**config.mk**
```make
export PLATFORM = ihp-sg13g2
export DESIGN_NAME = iir_decimating_output_stage
export DESIGN_NICKNAME = d
export VERILOG_FILES = /design/src/rtl/iir_pkg.sv /design/src/rtl/iir_sync_fifo.sv /design/src/rtl/iir_decimating_output_stage.sv
export SDC_FILE = /design/constraint.sdc
export NUM_CORES = 1
export LEC_CHECK = 0
export BUFFER_PORTS_ARGS = -buffer_cell sg13g2_buf_2
export CORE_MARGIN = 30
export CORE_UTILIZATION = 60
export DETAILED_ROUTE_END_ITERATION = 10
export PLACE_DENSITY = 0.81
export SLEW_MARGIN = 15
export SYNTH_ARGS = -nofsm -noshare
export SYNTH_HDL_FRONTEND = slang
export SYNTH_SLANG_ARGS = --single-unit
```
**constraint.sdc**
```tcl
create_clock -name clk -period 1.7 [get_ports clk]
set_input_delay 0.17 -clock clk [delete_from_list [all_inputs] [get_ports clk]]
set_output_delay 0.17 -clock clk [all_outputs]
set_load 0.005 [all_outputs]
```
**src/rtl/iir_pkg.sv**
```systemverilog
// Shared IIR sample-width constants and default decimating output stage settings.
// Rounding mode of the output stage is selected with the IIR_OUT_ROUND_EN macro.
package iir_pkg;

   localparam int IIR_IN_W            = 8;
   localparam int IIR_FILT_W          = 13;
   localparam int IIR_DOUT_W          = 8;
   localparam int IIR_DEC_LOG2_DEF    = 2;
   localparam int IIR_OUT_SHIFT_DEF   = 5;
   localparam int IIR_FIFO_DEPTH_DEF  = 4;

endpackage

```
**src/rtl/iir_sync_fifo.sv**
```systemverilog
// First-word-fall-through synchronous FIFO with level output; a push into a full
// FIFO is accepted when a pop happens in the same cycle.
module iir_sync_fifo #(
   parameter int WIDTH = 8,
   parameter int DEPTH = 4,
   localparam int AW   = $clog2(DEPTH),
   localparam int LW   = AW + 1
) (
   input  logic             clk,
   input  logic             reset_n,
   input  logic             push_i,
   input  logic [WIDTH-1:0] wdata_i,
   input  logic             pop_i,
   output logic [WIDTH-1:0] rdata_o,
   output logic             empty_o,
   output logic             accept_o,
   output logic [LW-1:0]    level_o
);

   logic [WIDTH-1:0] mem [DEPTH];
   logic [AW-1:0]    wr_ptr_q, wr_ptr_d;
   logic [AW-1:0]    rd_ptr_q, rd_ptr_d;
   logic [LW-1:0]    level_q, level_d;
   logic             full;
   logic             pop_ok;
   logic             push_ok;

   assign empty_o  = (level_q == '0);
   assign full     = (level_q == LW'(DEPTH));
   assign pop_ok   = pop_i && !empty_o;
   assign push_ok  = push_i && (!full || pop_ok);
   assign accept_o = push_ok;
   assign level_o  = level_q;
   assign rdata_o  = empty_o ? '0 : mem[rd_ptr_q];

   always_comb begin
      wr_ptr_d = wr_ptr_q;
      rd_ptr_d = rd_ptr_q;
      level_d  = level_q;
      if (push_ok) wr_ptr_d = wr_ptr_q + AW'(1);
      if (pop_ok)  rd_ptr_d = rd_ptr_q + AW'(1);
      case ({push_ok, pop_ok})
         2'b10:   level_d = level_q + LW'(1);
         2'b01:   level_d = level_q - LW'(1);
         default: level_d = level_q;
      endcase
   end

   always_ff @(posedge clk or negedge reset_n) begin
      if (!reset_n) begin
         wr_ptr_q <= '0;
         rd_ptr_q <= '0;
         level_q  <= '0;
      end else begin
         wr_ptr_q <= wr_ptr_d;
         rd_ptr_q <= rd_ptr_d;
         level_q  <= level_d;
      end
   end

   // Storage carries no reset; rdata_o is forced to zero while empty.
   always_ff @(posedge clk) begin
      if (push_ok) mem[wr_ptr_q] <= wdata_i;
   end

endmodule

```
**src/rtl/iir_decimating_output_stage.sv**
```systemverilog
// Block-average decimator, rescale/saturate and output FIFO after the IIR filter.
// Define IIR_OUT_ROUND_EN for round-half-up instead of floor truncation.
module iir_decimating_output_stage
   import iir_pkg::*;
#(
   parameter int DIN_W      = IIR_FILT_W,
   parameter int DOUT_W     = IIR_DOUT_W,
   parameter int DEC_LOG2   = IIR_DEC_LOG2_DEF,
   parameter int OUT_SHIFT  = IIR_OUT_SHIFT_DEF,
   parameter int FIFO_DEPTH = IIR_FIFO_DEPTH_DEF
) (
   input  logic                            clk,
   input  logic                            reset_n,
   input  logic signed [DIN_W-1:0]         din,
   input  logic                            din_valid,
   output logic signed [DOUT_W-1:0]        dout,
   output logic                            dout_valid,
   input  logic                            dout_ready,
   output logic [$clog2(FIFO_DEPTH):0]     fifo_level,
   output logic                            sat_pulse,
   output logic [7:0]                      drop_cnt
);

   localparam int N       = 1 << DEC_LOG2;
   localparam int ACC_W   = DIN_W + DEC_LOG2;
   localparam int QW      = ACC_W + 1;
   localparam int PH_W    = (DEC_LOG2 > 0) ? DEC_LOG2 : 1;
   localparam int TS      = DEC_LOG2 + OUT_SHIFT;
   localparam int BIAS_SH = (TS > 0) ? TS - 1 : 0;

   localparam logic signed [QW-1:0] QMAX = QW'((1 << (DOUT_W - 1)) - 1);
   localparam logic signed [QW-1:0] QMIN = ~QMAX;
   localparam logic signed [QW-1:0] BIAS = (TS > 0) ? (QW'(1) << BIAS_SH) : '0;

   logic signed [ACC_W-1:0]  acc_q, acc_d;
   logic [PH_W-1:0]          ph_q, ph_d;
   logic                     sat_q, sat_d;
   logic [7:0]               drop_q, drop_d;
   logic signed [QW-1:0]     sum_ext;
   logic signed [QW-1:0]     q_full;
   logic signed [DOUT_W-1:0] result;
   logic                     clamped;
   logic                     block_end;
   logic                     fifo_empty;
   logic                     fifo_accept;

   function automatic logic signed [QW-1:0] shift_round(input logic signed [QW-1:0] s);
`ifdef IIR_OUT_ROUND_EN
      return (s + BIAS) >>> TS;
`else
      return s >>> TS;
`endif
   endfunction

   function automatic logic is_clamped(input logic signed [QW-1:0] q);
      return (q > QMAX) || (q < QMIN);
   endfunction

   function automatic logic signed [DOUT_W-1:0] saturate(input logic signed [QW-1:0] q);
      if (q > QMAX)      return QMAX[DOUT_W-1:0];
      else if (q < QMIN) return QMIN[DOUT_W-1:0];
      else               return q[DOUT_W-1:0];
   endfunction

   // Extra headroom bit keeps the rounding bias from overflowing the sum.
   assign sum_ext   = {{(QW - ACC_W){acc_q[ACC_W-1]}}, acc_q} + {{(QW - DIN_W){din[DIN_W-1]}}, din};
   assign block_end = din_valid && (ph_q == PH_W'(N - 1));
   assign q_full    = shift_round(sum_ext);
   assign clamped   = is_clamped(q_full);
   assign result    = saturate(q_full);

   always_comb begin
      acc_d  = acc_q;
      ph_d   = ph_q;
      sat_d  = block_end && clamped;
      drop_d = drop_q;
      if (din_valid) begin
         if (block_end) begin
            acc_d = '0;
            ph_d  = '0;
         end else begin
            acc_d = sum_ext[ACC_W-1:0];
            ph_d  = ph_q + PH_W'(1);
         end
      end
      if (block_end && !fifo_accept && (drop_q != 8'hFF)) drop_d = drop_q + 8'd1;
   end

   always_ff @(posedge clk or negedge reset_n) begin
      if (!reset_n) begin
         acc_q  <= '0;
         ph_q   <= '0;
         sat_q  <= 1'b0;
         drop_q <= '0;
      end else begin
         acc_q  <= acc_d;
         ph_q   <= ph_d;
         sat_q  <= sat_d;
         drop_q <= drop_d;
      end
   end

   iir_sync_fifo #(
      .WIDTH (DOUT_W),
      .DEPTH (FIFO_DEPTH)
   ) u_fifo (
      .clk      (clk),
      .reset_n  (reset_n),
      .push_i   (block_end),
      .wdata_i  (result),
      .pop_i    (dout_ready),
      .rdata_o  (dout),
      .empty_o  (fifo_empty),
      .accept_o (fifo_accept),
      .level_o  (fifo_level)
   );

   assign dout_valid = !fifo_empty;
   assign sat_pulse  = sat_q;
   assign drop_cnt   = drop_q;

endmodule

```
==> flow_summary.json, run 1 <==
{
  "cpMaxStageDelayCell": "dfrbpq_2",
  "num_antenna_cells": 0,
  "synth.distinct_cells": 37,
  "synthesis.area_mm2": 0.00807,
  "ant_nets": 0,
  "numCtsBuffers": 17,
  "fin_crit_sh": 0.959,
  "yosysTopAreaCell": "dfrbpq_1",
  "final_common_cell": "nand2_1",
  "drive_gt1_frac": 0.140,
  "antenna_found_initial": 0,
  "r2r-start": "acc_q[0]$_DFFE_PN0P_",
  "coreArea_mm2": 0.0131,
  "endpoint_kind": "flop",
  "cp.arrival_ns": 1.85,
  "drc": 0,
  "clock-skew-final_ns": 0.00497,
  "grt_pass1_vias": 3965,
  "layout_common_cells": "nand2_1, dfrbpq_1, o21ai_1, buf_2, inv_1",
  "avgRoutedWirePerCell_um": 23.7,
  "cts-root-buf": "buf_4",
  "crit_type": "reg2reg",
  "setup_tns_ns": 0,
  "drt-total-wl_um": 15700,
  "drt_iter0_drc": 204,
  "dieArea_mm2": 0.0310,
  "crit_path_max_incr_delay_ns": 0.20,
  "grt.total_usage": 0.0671,
  "portBuffers": 37,
  "synth.area.top_cells": "dfrbpq_1, o21ai_1, nand2_1",
  "drv_fanout": 1,
  "report.final.slew_viol_count": 0,
  "grt-ovfl-total": 0,
  "ys_seq_area_frac": 0.395,
  "hold_class": "in2async",
  "clk_latency_ns": 0.34,
  "grt_first_pass_wirelength_um": 24300,
  "cts.sinks": 65,
  "r2r.worst_path.cells": 12,
  "drt_pre_antenna_iters": 5,
  "path_clk_slew_ns": 0.04,
  "clk_path_buf_depth": 2,
  "avgSynthCellArea_um2": 14.8,
  "fmax_mhz": 613,
  "cp_max_fo": 6,
  "ys.warnings.count": 1,
  "num_io_pins": 38,
  "dp_hpwl_um": 11700,
  "die_w_um": 176,
  "place_ws_ns": -0.0259,
  "htreeDepth": 4,
  "period_needed_ns": 1.63,
  "die_h_um": 176,
  "synth_flop_cell": "dfrbpq_1",
  "setup_ws_ns": 0.0694,
  "timing_hold_violations_final": 0,
  "gp_congestion": 0.498,
  "grt_max_degree": 17,
  "final_cell_count_no_fill": 662,
  "timing.rr.end": "acc_q[13]$_DFFE_PN0P_",
  "p_leak_nw": 296,
  "violations": "max-fanout violations",
  "r2r_slack_ns": 0.07,
  "well_tap_count": 0,
  "netlist.area_leader.share": 0.395,
  "powerDensity_mw_per_mm2": 785,
  "tightestPinTransition_ns": 0.370,
  "setup_violations": 0,
  "viasPerCell": 6.19,
  "synth_cells": 544,
  "critPathLaunchType": "flop",
  "rows": 30,
  "maxCapViolCount": 0,
  "place_inst": 619,
  "power_mw": 7.22,
  "cts_tree": "done",
  "vias": 4095,
  "start_util": 0.615,
  "cp.required_ns": 1.92,
  "synth-seq-cells": 65,
  "cp_cell_sequence": "a21o_1 -> a21o_1 -> a221oi_1 -> buf_2 -> nor4_2 -> buf_2 -> nor3_2 -> buf_2 -> buf_1 -> o21ai_1 -> o21ai_1 -> a21o_1",
  "status": "finished, violations left",
  "max-slew-margin-rel": 0.852,
  "area_growth_pct": 14.1,
  "fin_nets": 666,
  "ir_drop_uv": 9360
}
registers in the layout, summed over array words and instances (netlist names):
| signal | count |
|---|---|
| u_fifo.mem | 32 |
| drop_cnt | 8 |
| u_fifo.rd_ptr_q | 2 |
| sat_pulse | 1 |
| u_fifo.wr_ptr_q | 2 |
| acc_q | 15 |
| u_fifo.level_o | 3 |
| ph_q | 2 |
how the worst max path moves through the flow:
| stage | from | to | slack (ns) |
|---|---|---|---|
| after floorplan | acc_q[10]$_DFFE_PN0P_ | u_fifo.mem[1][0]$_DFFE_PP_ | 0.22 |
| after global placement | din[6] | u_fifo.mem[2][1]$_DFFE_PP_ | 0.03 |
| after detailed placement | din[0] | u_fifo.mem[3][3]$_DFFE_PP_ | -0.03 |
| after CTS | acc_q[0]$_DFFE_PN0P_ | u_fifo.mem[3][3]$_DFFE_PP_ | 0.0007 |
| after global routing | acc_q[0]$_DFFE_PN0P_ | acc_q[12]$_DFFE_PN0P_ | -0.01 |
| final | acc_q[0]$_DFFE_PN0P_ | acc_q[13]$_DFFE_PN0P_ | 0.07 |
cell usage after synthesis, types with 3 or more instances:
cell type / count
a21o_1: 11
a21oi_1: 32
a221oi_1: 3
a22oi_1: 20
and2_1: 26
and3_1: 5
and4_1: 3
buf_1: 26
buf_2: 4
buf_4: 6
buf_8: 7
dfrbpq_1: 65
inv_1: 30
mux2_1: 5
mux4_1: 8
nand2_1: 64
nand2b_1: 8
nand3_1: 27
nand4_1: 7
nor2_1: 31
nor2b_1: 8
nor3_1: 17
nor3_2: 3
nor4_1: 5
nor4_2: 3
o21ai_1: 53
or2_1: 14
or3_1: 13
xnor2_1: 18
xor2_1: 11
kinds of logic (layout without fill, tap and decap cells):
group	Yosys count	in the layout	synth area share
flip-flops	65	65	0.395
AO/OA/AOI/OAI	120	120	0.147
multiplexers	13	13	0.0490
AND/OR/NAND/NOR	243	243	0.277
XOR/XNOR	29	29	0.0522
other	1	32	0.000900
buffers and inverters	73	160	0.0794
cell type report:
cell class | instances | area [um^2]
clock buffers | 17 | 392
clock inverters | 15 | 81.6
fillers | 648 | 3920
inverters | 30 | 163
multi-input cells | 405 | 4290
flip-flops and latches | 65 | 3190
tie cells | 32 | 232
repair buffers | 98 | 858
power breakdown:
group          switching (mW)  internal [mW]
registers               0.309           2.87
clock network           0.490          0.736
logic                    1.51           1.31
timing repair:
action / 4_1_cts / 5_1_grt
setup buffers: 0 / 10
endpoints found under the setup margin: 0 / 38
resized for setup: 0 / 12
hold buffers: 0 / 1
endpoints found under the hold margin: 0 / 1
per-layer routing:
layer	track usage	up-vias	wire [um]
Metal1	-	2121	-
Metal5	0	-	38
Metal2	0.174	1821	8510
Metal4	0	6	605
Metal3	0.102	147	6510
through the flow:
| step | hold WS, ns | area, um^2 | util |
|---|---|---|---|
| 4_1_cts | 0.000410 | 9030 | 0.688 |
| 6_report | 0.0520 | 9200 | 0.701 |
| 2_1_floorplan | 0.255 | 8290 | - |
| 5_1_grt | 0.0297 | 9200 | 0.701 |
| 3_5_place_dp | 0.265 | 8550 | 0.652 |
| 3_3_place_gp | 0.266 | 8550 | 0.652 |
critical path: cells and delay by family, from the launching register on:
family | cells | cell delay, ns
AO/OA/AOI/OAI | 6 | 0.64
buffers and inverters | 4 | 0.48
flip-flops | 1 | 0.20
AND/OR/NAND/NOR | 2 | 0.19
Note: power is estimated with default switching activity, not from simulation.
==> inputs of run 2 (changes only) <==
--- a/config.mk
+++ b/config.mk
@@ -8,3 +8,3 @@
 export BUFFER_PORTS_ARGS = -buffer_cell sg13g2_buf_2
-export CORE_MARGIN = 30
+export CORE_MARGIN = 17
 export CORE_UTILIZATION = 60
--- a/constraint.sdc
+++ b/constraint.sdc
@@ -3,2 +3,2 @@
 set_output_delay 0.17 -clock clk [all_outputs]
-set_load 0.005 [all_outputs]
+set_load 0.01 [all_outputs]
==> run 2 against run 1 <==
Effect of this change:
- the run still ends with max-fanout violations unresolved
- via count increased by 4.1%
- power increased by 2.6%
- largest power group unchanged
- clock skew decreased by 0.0017 ns
- global-route usage increased by 3.0 points
- flip-flop and latch count unchanged
- sequential share of layout area decreased by 0.55 points
- clock power about the same
- utilization increased by 1.5 points
==> flow_summary.json, run 2 (synthesis results as in run 1) <==
{
  "status": "finished, violations left",
  "layout_common_cells": "nand2_1, dfrbpq_1, o21ai_1, buf_1, buf_2",
  "critPathLaunchType": "flop",
  "tightestPinTransition_ns": 0.363,
  "clock-skew-final_ns": 0.00325,
  "die_h_um": 150,
  "wl_metal2_um": 8190,
  "final_common_cell": "nand2_1",
  "avgRoutedWirePerCell_um": 23.5,
  "fin_nets": 675,
  "drv_fanout": 1,
  "max-slew-margin-rel": 0.855,
  "crit_type": "reg2reg",
  "coreArea_mm2": 0.0131,
  "cts-root-buf": "buf_4",
  "well_tap_count": 0,
  "portBuffers": 37,
  "timing_hold_violations_final": 0,
  "cp_top_family": "simple AND/OR/NAND/NOR gates",
  "cpMaxStageDelayCell": "nor4_2",
  "dieArea_mm2": 0.0225,
  "cp_num_buf_inv": 2,
  "path_clk_slew_ns": 0.03,
  "hold_class": "in2reg",
  "grt-ovfl-total": 0,
  "min_from": "dout_ready",
  "drt_pre_antenna_iters": 5,
  "grt_first_pass_wirelength_um": 24900,
  "die_w_um": 150,
  "period_needed_ns": 1.66,
  "drt_iter0_drc": 300,
  "violations": "max-fanout violations",
  "rows": 30,
  "largest-register": "u_fifo.mem",
  "gp_congestion": 0.478,
  "fmax_mhz": 604,
  "powerDensity_mw_per_mm2": 791,
  "start_util": 0.617,
  "fin_area_mm2": 0.00936,
  "rsz0062_at_grt": "true",
  "maxCapViolCount": 0,
  "drt-total-wl_um": 15800,
  "cp_cell_sequence": "xnor2_1 -> nor4_2 -> nand2b_1 -> nor4_2 -> buf_2 -> or2_1 -> or2_1 -> o21ai_1 -> buf_4 -> a22oi_1",
  "power_mw": 7.41,
  "grt.total_usage": 0.0968,
  "r2r-start": "acc_q[5]$_DFFE_PN0P_",
  "endpoint_kind": "flop",
  "cts_tree": "done",
  "viasPerCell": 6.35,
  "cp.required_ns": 1.90,
  "largest_register_ffs": 32,
  "area_growth_pct": 16.1,
  "cts_hold_buffers": 0,
  "report.final.slew_viol_count": 0,
  "placed_area_mm2": 0.00860,
  "clk_path_buf_depth": 2,
  "dp_hpwl_um": 11700,
  "cts.sinks": 65,
  "p_leak_nw": 296,
  "ant_nets": 0,
  "grt_max_degree": 17,
  "drc": 0,
  "highest_layer": "Metal5",
  "cp.arrival_ns": 1.86,
  "wl_metal3_um": 6510,
  "drive_gt1_frac": 0.154,
  "grt_pass1_vias": 4020,
  "crit_start": "acc_q[5]$_DFFE_PN0P_",
  "antenna_found_initial": 0,
  "num_antenna_cells": 0,
  "crit_path_max_incr_delay_ns": 0.27,
  "dr_wl_metal4_um": 1050,
  "fin_crit_sh": 0.974,
  "setup_violations": 0,
  "ir_drop_uv": 20700,
  "num_io_pins": 38,
  "htreeDepth": 4,
  "vias": 4262,
  "numCtsBuffers": 17,
  "cp_max_fo": 6,
  "clk_latency_ns": 0.33
}
run 2: cell types whose count changed in the layout (fill, tap and decap cells not counted), moves of 2 or more:
cell,before,now
buf_1,43,53
a21oi_1,32,27
a21oi_2,1,6
buf_2,50,47
dfrbpq_1,63,60
dfrbpq_2,2,5
nor2_1,29,26
nor2_2,4,7
buf_8,18,20
run 2: final timing paths:
check,slack (ns),to,depth (start not counted)
max,0.04,u_fifo.mem[0][0]$_DFFE_PP_,10
min,0.1,u_fifo.rd_ptr_q[0]$_DFFE_PN0P_,3
max reg2reg,0.04,u_fifo.mem[0][0]$_DFFE_PP_,10
min reg2reg,0.28,u_fifo.mem[1][5]$_DFFE_PP_,2
max in group asynchronous,1.35,acc_q[14]$_DFFE_PN0P_,2
min in group asynchronous,0.24,acc_q[2]$_DFFE_PN0P_,2
run 2: repair_timing:
item,CTS,global route
setup buffers,1,16
resized for setup,0,27
pin swaps,1,24
endpoints found under the setup margin,1,38
run 2: worst register-to-register path, delay by kind of cell (launching register included):
kind / cells / stage delay (ns)
flops: 1 / 0.20
compound gates: 2 / 0.17
simple gates: 5 / 0.81
xor+xnor: 1 / 0.11
buf+inv: 2 / 0.24
run 2: power breakdown:
| group | switching, mW | internal (mW) | total (mW) |
|---|---|---|---|
| registers | 0.351 | 2.88 | 3.23 |
| clock network | 0.483 | 0.735 | 1.22 |
| logic | 1.55 | 1.40 | 2.96 |
| total | 2.39 | 5.02 | 7.41 |
run 2: cell type report:
cell class / count / area, um^2
fillers: 588 / 3700
tie cells: 32 / 232
repair buffers: 107 / 980
clock inverters: 15 / 81.6
flip-flops and latches: 65 / 3190
clock buffers: 17 / 392
inverters: 30 / 163
multi-input cells: 405 / 4320
run 2: metal layers:
layer,vias up,global-route usage
Metal3,203,0.141
Metal4,4,0.00246
Metal2,1922,0.257
Metal1,2133,-
Metal5,-,0
run 2: stage by stage:
stage | hold WS, ns | setup WS, ns | utilization | TNS [ns] | cells
after floorplan | 0.255 | 0.216 | - | 0 | 575
after global placement | 0.267 | 0.0684 | 0.659 | 0 | 622
after detailed placement | 0.272 | -0.0168 | 0.659 | -0.0168 | 622
after CTS | 0.0892 | 0.0279 | 0.696 | 0 | 655
after global routing | 0.0715 | -0.0794 | 0.717 | -0.973 | 671
final | 0.0956 | 0.0445 | 0.717 | 0 | 671
==> inputs of run 3 (changes only) <==
- PLACE_DENSITY: 0.81 -> unset
- PLACE_DENSITY_LB_ADDON: unset -> 0.2
==> run 3 against run 2 <==
Effect of this change:
- wire length fell by 3.4%
- utilization down 0.56 points
- the flow still finishes with violations (max-fanout violations)
- register-to-register slack improved by 0.03 ns
- sequential power down 1%
- highest routed layer is now Metal4
- cell count rose by 0.30%
- clock power about the same
- global-route usage decreased by 0.27 points
- clock skew up 0.00050 ns
- worst setup slack improved by 0.033 ns
- first-iteration DRC count shrank 11%
- fmax grew 2.1%
==> flow_summary.json, run 3 (synthesis results as in run 1) <==
{
  "violations": "max-fanout violations",
  "dr_wl_metal4_um": 812,
  "grt-ovfl-total": 0,
  "cpMaxStageDelayCell": "nor4_2",
  "hold_class": "in2async",
  "htreeDepth": 4,
  "viasPerCell": 6.20,
  "setup_violations": 0,
  "period_needed_ns": 1.62,
  "dp_hpwl_um": 11700,
  "timing_hold_violations_final": 0,
  "path_clk_slew_ns": 0.03,
  "crit_path_max_incr_delay_ns": 0.22,
  "crit_type": "reg2reg",
  "p_leak_nw": 290,
  "num_io_pins": 38,
  "drc": 0,
  "die_h_um": 150,
  "nFillCells": 628,
  "status": "finished, violations left",
  "portBuffers": 37,
  "wl_metal2_um": 7900,
  "power_mw": 7.32,
  "place_inst": 627,
  "start_util": 0.617,
  "fin_crit_sh": 0.954,
  "drt_pre_antenna_iters": 5,
  "report.final.slew_viol_count": 0,
  "gp_congestion": 0.479,
  "clk_latency_ns": 0.33,
  "fin_nets": 677,
  "grt_max_degree": 17,
  "cp_max_fo": 6,
  "final_common_cell": "nand2_1",
  "critPathMostFrequentCell": "nor4_2",
  "numCtsBuffers": 17,
  "cp.arrival_ns": 1.83,
  "wl_metal3_um": 6520,
  "layout_common_cells": "nand2_1, dfrbpq_1, buf_1, o21ai_1, inv_1",
  "ant_nets": 0,
  "cts.sinks": 65,
  "dieArea_mm2": 0.0225,
  "drt_iter0_drc": 268,
  "setup_tns_ns": 0,
  "tightestPinTransition_ns": 0.298,
  "powerDensity_mw_per_mm2": 788,
  "grt_first_pass_wirelength_um": 24400,
  "clk_path_buf_depth": 2,
  "coreArea_mm2": 0.0131,
  "cp_num_buf_inv": 2,
  "well_tap_count": 0,
  "cts-root-buf": "buf_4",
  "cts_tree": "done",
  "grt.total_usage": 0.0940,
  "final_cell_count_no_fill": 673,
  "antenna_found_initial": 0,
  "r2r_slack_ns": 0.08,
  "drv_fanout": 1,
  "largest_register_ffs": 32,
  "area_growth_pct": 15.2,
  "num_antenna_cells": 0,
  "cp.required_ns": 1.91,
  "cp_cell_sequence": "and2_2 -> nor4_2 -> buf_1 -> nor4_2 -> nor3_2 -> and3_1 -> buf_2 -> a21oi_2 -> o21ai_1 -> nand4_1",
  "drt-total-wl_um": 15200,
  "cp_top_family": "simple AND/OR/NAND/NOR gates",
  "critPathLaunchType": "flop",
  "endpoint_kind": "flop",
  "rows": 30,
  "vias": 4175,
  "largest-register": "u_fifo.mem",
  "die_w_um": 150,
  "avgRoutedWirePerCell_um": 22.6,
  "rsz0062_at_grt": "true",
  "max-slew-margin-rel": 0.881,
  "clock-skew-final_ns": 0.00376,
  "drive_gt1_frac": 0.137,
  "fmax_mhz": 616,
  "maxCapViolCount": 0,
  "grt_pass1_vias": 4057,
  "hold_ws_ns": 0.0522,
  "ir_drop_uv": 9250
}
==> run 3: layout make-up <==
type                    instances  area [um^2]  share of cell area
clock buffers                  17          392              0.0422
flip-flops and latches         65         3190               0.343
multi-input cells             405         4290               0.462
repair buffers                109          940               0.101
inverters                      30          163              0.0176
tie cells                      32          232              0.0250
clock inverters                15         81.6             0.00879
==> run 3: layer usage <==
layer   GRT usage  share of wire
Metal4    0.00123          0.053
Metal2      0.241           0.52
Metal3      0.145           0.43
Metal5          0              0
==> run 3: report_power, final <==
group / internal (mW) / switching [mW]
Sequential: 2.88 / 0.312
Clock: 0.736 / 0.475
Combinational: 1.36 / 1.56
==> run 3: timing repair <==
item,CTS,global route
gates resized for setup,0,18
hold buffers,0,0
endpoints found under the setup margin,0,34
setup buffers,0,14
==> run 3: worst paths after layout <==
path,end,from,cells after the start
worst min register to register,ph_q[0]$_DFFE_PN0P_,ph_q[0]$_DFFE_PN0P_,1
min in group clk,u_fifo.rd_ptr_q[0]$_DFFE_PN0P_,dout_ready,3
worst min-delay path,acc_q[0]$_DFFE_PN0P_,reset_n,1
worst max-delay path,u_fifo.mem[0][3]$_DFFE_PP_,acc_q[6]$_DFFE_PN0P_,10
worst max register to register,u_fifo.mem[0][3]$_DFFE_PP_,acc_q[6]$_DFFE_PN0P_,10
max in group asynchronous,u_fifo.level_o[1]$_DFFE_PN0P_,reset_n,3
==> run 3: metrics by stage <==
step,utilization,cell area (um^2),setup slack (ns)
2_1_floorplan,-,8290,0.216
3_3_place_gp,0.659,8610,0.0208
3_5_place_dp,0.659,8610,-0.00107
4_1_cts,0.695,9080,0.0274
5_1_grt,0.711,9290,-0.0595
6_report,0.711,9290,0.0778
